File: config.mk
export PLATFORM = ihp-sg13g2
export DESIGN_NAME = hazard_stall_ctrl
export DESIGN_NICKNAME = d
export VERILOG_FILES = /design/src/rtl/hazard_stall_ctrl.sv
export SDC_FILE = /design/constraint.sdc
export NUM_CORES = 1
export LEC_CHECK = 0
export BUFFER_PORTS_ARGS = -buffer_cell sg13g2_buf_2
export CAP_MARGIN = 20
export CORE_AREA = 20 20 83 86
export CTS_CLUSTER_DIAMETER = 40
export DETAILED_ROUTE_END_ITERATION = 8
export DIE_AREA = 0 0 103 106
export HOLD_SLACK_MARGIN = 0.06
export PLACE_DENSITY = 0.53
export SLEW_MARGIN = 5
export SYNTH_ARGS = -nofsm -noshare
export SYNTH_HDL_FRONTEND = slang
export SYNTH_SLANG_ARGS = --single-unit
File: constraint.sdc
create_clock -name clk -period 1.26 [get_ports clk]
set_clock_uncertainty 0.1 [all_clocks]
set_input_delay 0.126 -clock clk [delete_from_list [all_inputs] [get_ports clk]]
set_output_delay 0.126 -clock clk [all_outputs]
set_load 0.01 [all_outputs]
File: src/rtl/hazard_stall_ctrl.sv
// Load-use and multiply/divide hazard detection for the ID stage: drives the ID/EX bubble and the PC / IF/ID holds.
// Optional stall statistics counters are built when HAZARD_STATS_EN is defined.
module hazard_stall_ctrl #(
  parameter int MULT_CYCLES = 4,
  parameter int DIV_CYCLES  = 16,
  parameter int CNT_W       = 5
) (
  input  logic       clk,
  input  logic       rst,
  input  logic [4:0] RsAddr_id,
  input  logic [4:0] RtAddr_id,
  input  logic       UsesRs_id,
  input  logic       UsesRt_id,
  input  logic       MEM_MemRead_ex,
  input  logic [4:0] WrAddr_ex,
  input  logic       MD_Start_id,
  input  logic       MD_Op_id,
  input  logic       HiLoRead_id,
  output logic       stall,
  output logic       PC_we,
  output logic       IF_ID_we,
  output logic       md_busy,
  output logic       md_done
`ifdef HAZARD_STATS_EN
  ,
  output logic [31:0] lu_stall_cnt,
  output logic [31:0] md_stall_cnt
`endif
);

  typedef enum logic {IDLE, BUSY} state_t;

  state_t           state, state_nxt;
  logic [CNT_W-1:0] cnt, cnt_nxt;
  logic [CNT_W-1:0] load_val;
  logic             lu, mh, accept;

  assign lu = MEM_MemRead_ex && (WrAddr_ex != 5'd0) &&
              ((UsesRs_id && (RsAddr_id == WrAddr_ex)) ||
               (UsesRt_id && (RtAddr_id == WrAddr_ex)));
  // In the done cycle HI/LO is forwarded, so readers and new starts proceed.
  assign mh       = md_busy && (HiLoRead_id || MD_Start_id) && !md_done;
  assign stall    = lu || mh || rst;
  assign PC_we    = !stall;
  assign IF_ID_we = !stall;
  assign accept   = MD_Start_id && !stall;
  assign load_val = MD_Op_id ? CNT_W'(DIV_CYCLES) : CNT_W'(MULT_CYCLES);

  always_ff @(posedge clk) begin
    if (rst) begin
      state <= IDLE;
      cnt   <= '0;
    end else begin
      state <= state_nxt;
      cnt   <= cnt_nxt;
    end
  end

  always_comb begin
    state_nxt = state;
    cnt_nxt   = cnt;
    case (state)
      IDLE: begin
        if (accept) begin
          state_nxt = BUSY;
          cnt_nxt   = load_val;
        end
      end
      BUSY: begin
        if (cnt == CNT_W'(1)) begin
          if (accept) begin
            cnt_nxt = load_val;
          end else begin
            state_nxt = IDLE;
            cnt_nxt   = '0;
          end
        end else begin
          cnt_nxt = cnt - CNT_W'(1);
        end
      end
      default: begin
        state_nxt = IDLE;
        cnt_nxt   = '0;
      end
    endcase
  end

  always_comb begin
    md_busy = (state == BUSY);
    md_done = (state == BUSY) && (cnt == CNT_W'(1));
  end

`ifdef HAZARD_STATS_EN
  always_ff @(posedge clk) begin
    if (rst) begin
      lu_stall_cnt <= '0;
      md_stall_cnt <= '0;
    end else begin
      if (lu && (lu_stall_cnt != 32'hFFFF_FFFF)) lu_stall_cnt <= lu_stall_cnt + 32'd1;
      if (mh && (md_stall_cnt != 32'hFFFF_FFFF)) md_stall_cnt <= md_stall_cnt + 32'd1;
    end
  end
`endif

endmodule

==> results.yml, run 1 <==
outcome:
  run_status: "complete, no violations"
cts:
  holdBufCountCts: 0
  tritoncts: "built"
  htreeDepth: 1
  insertion_delay_ns: 0.14
  cts_sinks: 6
  cts_root_buffer: "buf_2"
  cts_buffers: 3
  cts.clk_slew.worst_paths_ns: 0.04
  cts_buffer_depth: 2
placed_design:
  numPortBuffers: 27
  placed_cell_area_um2: 1260
  place_congestion: 0.598
  place_hpwl_um: 2040
  place_ws_ns: -0.0393
global_route:
  grt_max_degree: 9
  grt_pass1_wl_um: 3890
  globalRoutemetal2Util_pct: 7.63
  grt_antenna_before_repair: 0
  grt_pass1_vias: 657
  grt_util_metal4_pct: 0
  top_usage_layer: "Metal2"
  use_metal3_pct: 5.92
  grt_usage_pct: 3.33
  overflow: 0
layout:
  nets: 137
  final_cell_mix: "30 x buf_2, 13 x buf_1, 8 x xor2_1"
  diodes: 0
  layout.cells.most_common: "buf_2"
  syn_to_final_growth_pct: 44.2
  drive_above_1_share_pct: 37.5
  design_area_um2: 1340
  num-fill-cells: 255
  final_core_util_pct: 35.6
floorplanning:
  rows: 16
  initial_core_util_pct: 24.7
  num_io_pins: 28
  fp.dieH_um: 106
  dieArea_um2: 10900
  core_area_um2: 3770
  die_w_um: 103
  tap_cells: 0
setup_path:
  worstSetupStartpointType: "flop"
  crit_path_top_delay_cell: "or4_1"
  worstSetupEndpointType: "output port"
  path_cells: "or4_1 > o21ai_1 > a21oi_1 > or3_1 > inv_2 > buf_2"
  max_stage_delay_ns: 0.22
  worstSetupPathType: "reg -> out"
  required_ns: 1.03
  r2r_start: "cnt[3]$_SDFFE_PP0P_"
  cp.arrival_ns: 1.02
  cp_max_fo: 2
  crit_path_start: "cnt[3]$_SDFFE_PP0P_"
synth:
  synthTopCellsByArea: "dfrbpq_1 32%, xor2_1 12%, nor4_2 7.0%"
  synth.distinct_cells: 23
  ys_seq_area_share_pct: 31.6
  yosysTopAreaCellShare_pct: 31.6
  synth_area_per_cell_um2: 14.3
  synth_cells: 65
  synth_area_um2: 931
  synth.yosys.warnings: 1
  yosysTopAreaCell: "dfrbpq_1"
  synth-seq-cells: 6
timing:
  whs_ns: 0.0627
  finalHoldViolations: 0
  finalCritPeriodShare_pct: 98.9
  finalSetupViolCount: 0
  drv_slew: 0
  tightest_slew_ns: 0.239
  slew_headroom_pct: 90.5
  worst_slack_ns: 0.0143
  rsz0062_at_grt: "true"
  drv_fanout: 0
  fmax_mhz: 803
  fin_crit_ns: 1.25
route:
  route.metal4.wl_um: 36
  wl_metal3_um: 1300
  drc_errors: 0
  antenna_left: 0
  dr_total_vias: 564
  viasPerCell: 5.04
  drt-total-wl_um: 2410
  drt_iter0_drc: 51
  drt_pass1_iterations: 4
  wl_metal2_um: 1070
  wl_per_cell_um: 21.5
power:
  leakage_nw: 157
  power.density_nw_per_um2: 380
  ir_worst_vdd_v: 0.000778
min_path:
  hp-start: "rst"
  hold_class: "in -> reg"
job:
  drv_cap: 0
-- worst paths after layout --
path / to / slack, ns / cells after the start
max: PC_we / 0.01 / 6
min: cnt[0]$_SDFFE_PP0P_ / 0.06 / 2
min reg2reg: cnt[1]$_SDFFE_PP0P_ / 0.24 / 2
max reg2reg: cnt[4]$_SDFFE_PP0P_ / 0.13 / 6
-- power breakdown --
part / internal [mW] / switching, mW / total (mW)
combinational: 0.0695 / 0.0669 / 0.136
sequential: 0.280 / 0.00649 / 0.286
clock: 0.0467 / 0.0407 / 0.0875
-- synthesized netlist by cell type --
library cell  count
a21oi_1           7
a221oi_1          1
a22oi_1           1
and2_1            3
and3_1            1
buf_1             1
dfrbpq_1          6
inv_1             5
nand2_1           3
nand3b_1          2
nor2_1            4
nor2_2            1
nor2b_1           4
nor3_1            3
nor4_2            3
o21ai_1           4
or2_2             1
or3_1             1
or4_1             1
or4_2             1
tiehi             1
xnor2_1           3
xor2_1            8
-- sequential cells by signal, summed over array words and instances (netlist names) --
| register | count |
|---|---|
| md_busy | 1 |
| cnt | 5 |
-- through the flow --
stage | std cells | setup TNS, ns | power, mW
floorplan | 70 | 0 | 0.358
global placement | 104 | -0.00930 | 0.413
detailed placement | 104 | -0.0441 | 0.415
CTS | 112 | -0.0685 | 0.512
global route | 112 | -0.149 | 0.541
finish | 112 | 0 | 0.510
-- worst max-delay path: cells and delay by family, from the launching register on --
kind / cells / cell delay [ns]
simple gates: 2 / 0.38
flops: 1 / 0.18
buf+inv: 2 / 0.12
compound gates: 2 / 0.19
-- final cells by class --
type / count / area (µm²) / share of cell area [%]
multi-input combinational: 52 / 602 / 44.9
timing repair buffer: 40 / 339 / 25.3
sequential: 6 / 299 / 22.3
tie: 6 / 43.5 / 3.24
inverter: 5 / 30.8 / 2.30
clock buffer: 3 / 27.2 / 2.03
-- logic make-up (layout without fill, tap and decap cells) --
kind of cell	count (synthesis)	count (layout)	synth area share [%]
flops	6	6	31.6
xor+xnor	11	11	17.2
compound gates	13	13	13.4
buf+inv	6	48	3.70
other cells	1	6	0.780
simple gates	28	28	33.3
-- per-layer routing --
layer / vias to the layer above / part of all wire (%)
Metal4: 0 / 1.5
Metal2: 238 / 44
Metal1: 316 / -
Metal5: - / 0
Metal3: 10 / 54
-- timing repair --
action	4_1_cts	5_1_grt
setup buffers	5	0
endpoints found under the setup margin	3	4
pin swaps	3	2
resized for setup	4	2
cloned	0	0
Note: power is estimated with default switching activity, not from simulation.
==> run 2: changes to the inputs <==
--- a/config.mk
+++ b/config.mk
@@ -7,12 +7,14 @@
 export LEC_CHECK = 0
 export BUFFER_PORTS_ARGS = -buffer_cell sg13g2_buf_2
 export CAP_MARGIN = 20
+export CELL_PAD_IN_SITES_DETAIL_PLACEMENT = 1
+export CELL_PAD_IN_SITES_GLOBAL_PLACEMENT = 1
 export CORE_AREA = 20 20 83 86
 export CTS_CLUSTER_DIAMETER = 40
 export DETAILED_ROUTE_END_ITERATION = 8
 export DIE_AREA = 0 0 103 106
 export HOLD_SLACK_MARGIN = 0.06
-export PLACE_DENSITY = 0.53
+export PLACE_DENSITY = 0.66
 export SLEW_MARGIN = 5
 export SYNTH_ARGS = -nofsm -noshare
 export SYNTH_HDL_FRONTEND = slang
==> run 2 against run 1 <==
  * The flow now finishes with violations (negative setup slack)
  * Total power grew 1.4%
  * First-iteration DRC count shrank 20%
  * Sequential power is essentially flat
  * Routed wire length grew 7.2%
  * Critical path depth is the same
  * Combinational power grew 5%
  * Non-clock buffer count grew 2
  * Die area is the same
  * Cell count grew 1.8%
  * Sequential share of layout area shrank 0.34 points
  * Clock power is essentially flat
  * Via count grew 3.5%
  * Largest cell class unchanged
==> results.yml, run 2 (synthesis results as in run 1) <==
outcome:
  run_status: "finished, violations left"
  violations: "negative setup slack"
min_path:
  hold_class: "in -> reg"
  min_to: "cnt[4]$_SDFFE_PP0P_"
  hold_depth: 2
  hp-start: "rst"
timing:
  finalHoldViolations: 0
  fin_crit_ns: 1.30
  finalCritPeriodShare_pct: 103
  drv_slew: 0
  fin_tns_setup_ns: -0.0883
  drv_fanout: 0
  rsz0062_at_grt: "true"
  tightest_slew_ns: 0.250
  finalSetupViolCount: 3
  fmax_mhz: 771
  slew_headroom_pct: 90.0
  worst_slack_ns: -0.0366
global_route:
  grt_usage_pct: 3.50
  grt_pass1_wl_um: 4080
  grt_pass1_vias: 645
  overflow: 0
  grt_antenna_before_repair: 0
  grt_max_degree: 9
floorplanning:
  core_area_um2: 3770
  die_w_um: 103
  fp.dieH_um: 106
  tap_cells: 0
  num_io_pins: 28
  initial_core_util_pct: 24.7
  rows: 16
  dieArea_um2: 10900
setup_path:
  r2r_end: "cnt[2]$_SDFFE_PP0P_"
  cp_num_buf_inv: 2
  critPathTopFamily: "simple AND/OR/NAND/NOR gates"
  worstSetupStartpointType: "flop"
  worstSetupEndpointType: "output port"
  required_ns: 1.03
  cp.arrival_ns: 1.07
  rrSetupSlack_ns: 0.02
  cp_max_fo: 2
  worstRegToRegCells: 7
  path_cells: "or4_1 > o21ai_1 > a21oi_1 > or3_1 > inv_2 > buf_2"
  max_stage_delay_ns: 0.22
  r2r_start: "cnt[3]$_SDFFE_PP0P_"
  crit_path_top_delay_cell: "or4_1"
  worstSetupPathType: "reg -> out"
layout:
  diodes: 0
  top_register: "cnt"
  multi_input_area_um2: 611
  syn_to_final_growth_pct: 47.4
  num-fill-cells: 298
  final_cell_mix: "32 x buf_2, 13 x buf_1, 8 x xor2_1"
  design_area_um2: 1370
  largest_reg_flops: 5
  layout.cells.most_common: "buf_2"
  drive_above_1_share_pct: 41.2
  nets: 139
  area.sequential_um2: 301
route:
  antenna_left: 0
  drt_pass1_iterations: 4
  drc_errors: 0
  drt-total-wl_um: 2580
  drt_iter0_drc: 41
  viasPerCell: 5.12
  dr_total_vias: 584
  wl_per_cell_um: 22.7
power:
  leakage_nw: 144
  power.density_nw_per_um2: 377
  ir_worst_vdd_v: 0.000623
cts:
  cts.clk_slew.worst_paths_ns: 0.04
  cts_sinks: 6
  cts_buffer_depth: 2
  htreeDepth: 1
  insertion_delay_ns: 0.14
  tritoncts: "built"
  cts_buffers: 3
  cts_root_buffer: "buf_2"
placed_design:
  place_congestion: 0.583
  numPortBuffers: 27
  placed_cell_area_um2: 1260
  place_hpwl_um: 2180
job:
  drv_cap: 0
==> run 2: worst max-delay path by stage <==
| stage | slack, ns | endpoint | cells after the start | startpoint |
|---|---|---|---|---|
| after global routing | -0.1 | IF_ID_we | 6 | cnt[3]$_SDFFE_PP0P_ |
| after CTS | -0.06 | PC_we | 6 | cnt[3]$_SDFFE_PP0P_ |
| after global placement | -0.01 | cnt[4]$_SDFFE_PP0P_ | 6 | WrAddr_ex[1] |
| after floorplan | 0.06 | PC_we | 7 | cnt[0]$_SDFFE_PP0P_ |
| after detailed placement | -0.04 | cnt[4]$_SDFFE_PP0P_ | 6 | WrAddr_ex[1] |
| final | -0.04 | IF_ID_we | 6 | cnt[3]$_SDFFE_PP0P_ |
==> run 2: layout make-up <==
| cell class | instances | area share (%) |
|---|---|---|
| Multi-Input combinational cell | 52 | 44.6 |
| Timing Repair Buffer | 42 | 26.1 |
| Sequential cell | 6 | 22.0 |
| Tie cell | 6 | 3.17 |
| Inverter | 5 | 2.25 |
| Clock buffer | 3 | 1.98 |
==> run 2: metrics by stage <==
step	instances	total power [mW]	utilization [%]	setup WS, ns	hold slack (ns)
detailed placement	104	0.415	33.5	-0.0370	0.206
finish	114	0.518	36.3	-0.0366	0.0627
CTS	111	0.512	35.1	-0.0583	0.0616
floorplan	70	0.358	-	0.0577	0.0787
global route	114	0.548	36.3	-0.0959	0.0627
global placement	104	0.413	33.5	-0.0116	0.216
==> run 2: worst register-to-register path, stage by stage (launching register included) <==
cell	delay, ns
dfrbpq_2	0.19
or4_1	0.22
o21ai_1	0.18
buf_1	0.11
buf_2	0.08
buf_2	0.08
nand3b_1	0.09
a21oi_1	0.08
==> run 2: routing by layer <==
metal / vias to the layer above / GRT usage (%) / wire length (µm)
Metal5: - / 0 / 0
Metal3: 8 / 5.99 / 1340
Metal2: 256 / 8.32 / 1200
Metal1: 320 / - / -
Metal4: 0 / 0 / 46
==> run 2: power by group <==
part	internal, mW	switching [mW]	total, mW
clock	0.0467	0.0408	0.0876
sequential	0.281	0.00674	0.287
combinational	0.0730	0.0697	0.143
==> run 2: what timing repair did <==
| item | in CTS | in global routing |
|---|---|---|
| gates cloned | 0 | 0 |
| setup buffers | 4 | 3 |
| pin swaps | 3 | 2 |
| hold buffers | 0 | 0 |
| endpoints found under the setup margin | 3 | 5 |
| gates resized for setup | 4 | 7 |
==> run 3: changes to the inputs <==
--- a/config.mk
+++ b/config.mk
@@ -9,12 +9,12 @@
 export CAP_MARGIN = 20
 export CELL_PAD_IN_SITES_DETAIL_PLACEMENT = 1
 export CELL_PAD_IN_SITES_GLOBAL_PLACEMENT = 1
-export CORE_AREA = 20 20 83 86
+export CORE_MARGIN = 20
+export CORE_UTILIZATION = 23
 export CTS_CLUSTER_DIAMETER = 40
 export DETAILED_ROUTE_END_ITERATION = 8
-export DIE_AREA = 0 0 103 106
 export HOLD_SLACK_MARGIN = 0.06
-export PLACE_DENSITY = 0.66
+export PLACE_DENSITY = 0.64
 export SLEW_MARGIN = 5
 export SYNTH_ARGS = -nofsm -noshare
 export SYNTH_HDL_FRONTEND = slang
==> run 3 against run 2 <==
  * The flow still finishes with violations (negative setup slack)
  * Via count fell by 2.2%
  * Worst hold slack lost 0.0050 ns
  * Flip-flop and latch count is the same
  * Count of clock-buffer cells in the layout is the same
  * Combinational power grew 3%
  * Critical path depth rose by 1
  * Non-clock buffer count down 2
  * Register-to-register slack improved by 0.09 ns
  * Die area down 1.7%
  * Worst setup slack better by 0.014 ns
  * Global-route usage about the same
  * Clock power up 4.0%
==> results.yml, run 3 (synthesis results as in run 1) <==
route:
  drt_pass1_iterations: 3
  dr_total_vias: 571
  wl_per_cell_um: 22.9
  drc_errors: 0
  antenna_left: 0
  drt_iter0_drc: 24
  drt-total-wl_um: 2560
  viasPerCell: 5.10
setup_path:
  critPathTopFamily: "simple AND/OR/NAND/NOR gates"
  cp_num_buf_inv: 3
  crit_path_top_delay_cell: "or4_1"
  required_ns: 1.03
  worstSetupStartpointType: "flop"
  cp_common_cell: "inv_2"
  path_cells: "inv_2 > or4_1 > o21ai_1 > a21oi_1 > or3_1 > inv_2 > buf_8"
  worstRegToRegCells: 7
  r2r_end: "cnt[2]$_SDFFE_PP0P_"
  max_stage_delay_ns: 0.21
  cp_max_fo: 2
  worstSetupEndpointType: "output port"
  rrSetupSlack_ns: 0.11
  cp.arrival_ns: 1.06
  worstSetupPathType: "reg -> out"
  r2r_start: "cnt[0]$_SDFFE_PP0P_"
global_route:
  grt_pass1_wl_um: 3910
  grt_pass1_vias: 619
  grt_max_degree: 9
  overflow: 0
  grt_usage_pct: 3.45
  grt_antenna_before_repair: 0
outcome:
  run_status: "finished, violations left"
  violations: "negative setup slack"
timing:
  finalHoldViolations: 0
  drv_fanout: 0
  fin_crit_ns: 1.28
  fmax_mhz: 780
  rsz0062_at_grt: "true"
  finalCritPeriodShare_pct: 102
  drv_slew: 0
  tightest_slew_ns: 0.227
  finalSetupViolCount: 2
  fin_tns_setup_ns: -0.0452
  worst_slack_ns: -0.0227
  whs_ns: 0.0578
  slew_headroom_pct: 90.9
cts:
  cts_sinks: 6
  cts_buffer_depth: 2
  cts.clk_slew.worst_paths_ns: 0.04
  holdBufCountCts: 0
  cts_root_buffer: "buf_2"
  htreeDepth: 1
  tritoncts: "built"
  cts_buffers: 3
  insertion_delay_ns: 0.15
min_path:
  hold_depth: 2
  hp-start: "rst"
  min_to: "cnt[0]$_SDFFE_PP0P_"
  hold_class: "in -> reg"
layout:
  largest_reg_flops: 5
  multi_input_area_um2: 606
  nets: 137
  area.sequential_um2: 301
  diodes: 0
  drive_above_1_share_pct: 40.2
  final_core_util_pct: 36.0
  design_area_um2: 1380
  num-fill-cells: 296
  layout.cells.most_common: "buf_2"
  syn_to_final_growth_pct: 48.1
  final_cell_mix: "29 x buf_2, 12 x buf_1, 8 x xor2_1"
  top_register: "cnt"
floorplanning:
  tap_cells: 0
  initial_core_util_pct: 24.3
  dieArea_um2: 10700
  core_area_um2: 3830
  num_io_pins: 28
  fp.dieH_um: 104
  die_w_um: 104
  rows: 16
job:
  drv_cap: 0
power:
  leakage_nw: 150
  ir_worst_vdd_v: 0.000767
  power.density_nw_per_um2: 381
placed_design:
  placed_cell_area_um2: 1250
  place_ws_ns: -0.0346
  place_congestion: 0.588
  numPortBuffers: 27
[run 3: area by class of cell]
| type | count | share of cell area (%) |
|---|---|---|
| multi-input combinational | 52 | 43.9 |
| timing repair buffer | 40 | 26.8 |
| sequential | 6 | 21.8 |
| tie | 6 | 3.16 |
| inverter | 5 | 2.24 |
| clock buffer | 3 | 1.97 |
[run 3: routing by layer]
layer   track usage [%]  wire [µm]  vias to the layer above
Metal5                0          0                        -
Metal1                -          -                      318
Metal4            0.183         60                        0
Metal2             7.92       1190                      242
Metal3             5.95       1310                       11
[run 3: worst max path at each step]
| stage | from | to | slack, ns | cells past startpoint |
|---|---|---|---|---|
| CTS | cnt[3]$_SDFFE_PP0P_ | PC_we | -0.02 | 6 |
| global route | cnt[0]$_SDFFE_PP0P_ | PC_we | -0.11 | 7 |
| finish | cnt[0]$_SDFFE_PP0P_ | IF_ID_we | -0.02 | 7 |
| global placement | WrAddr_ex[1] | cnt[3]$_SDFFE_PP0P_ | -0.02 | 7 |
| detailed placement | WrAddr_ex[1] | cnt[1]$_SDFFE_PP0P_ | -0.03 | 7 |
| floorplan | cnt[0]$_SDFFE_PP0P_ | PC_we | 0.06 | 7 |
[run 3: repair_timing]
item,4_1_cts,5_1_grt
gates resized for setup,4,7
setup buffers,7,2
setup endpoints to repair,3,5
pin swaps,3,5
[run 3: report_power, final]
part           internal [mW]  switching [mW]  total (mW)
sequential             0.280         0.00676       0.287
combinational         0.0786          0.0690       0.148
clock                 0.0467          0.0442      0.0911
total                  0.406           0.120       0.526
[run 3: metrics by stage]
| step | std cells | total power, mW |
|---|---|---|
| 4_1_cts | 112 | 0.517 |
| 3_3_place_gp | 102 | 0.413 |
| 3_5_place_dp | 102 | 0.415 |
| 6_report | 112 | 0.526 |
| 2_1_floorplan | 70 | 0.358 |
| 5_1_grt | 112 | 0.551 |
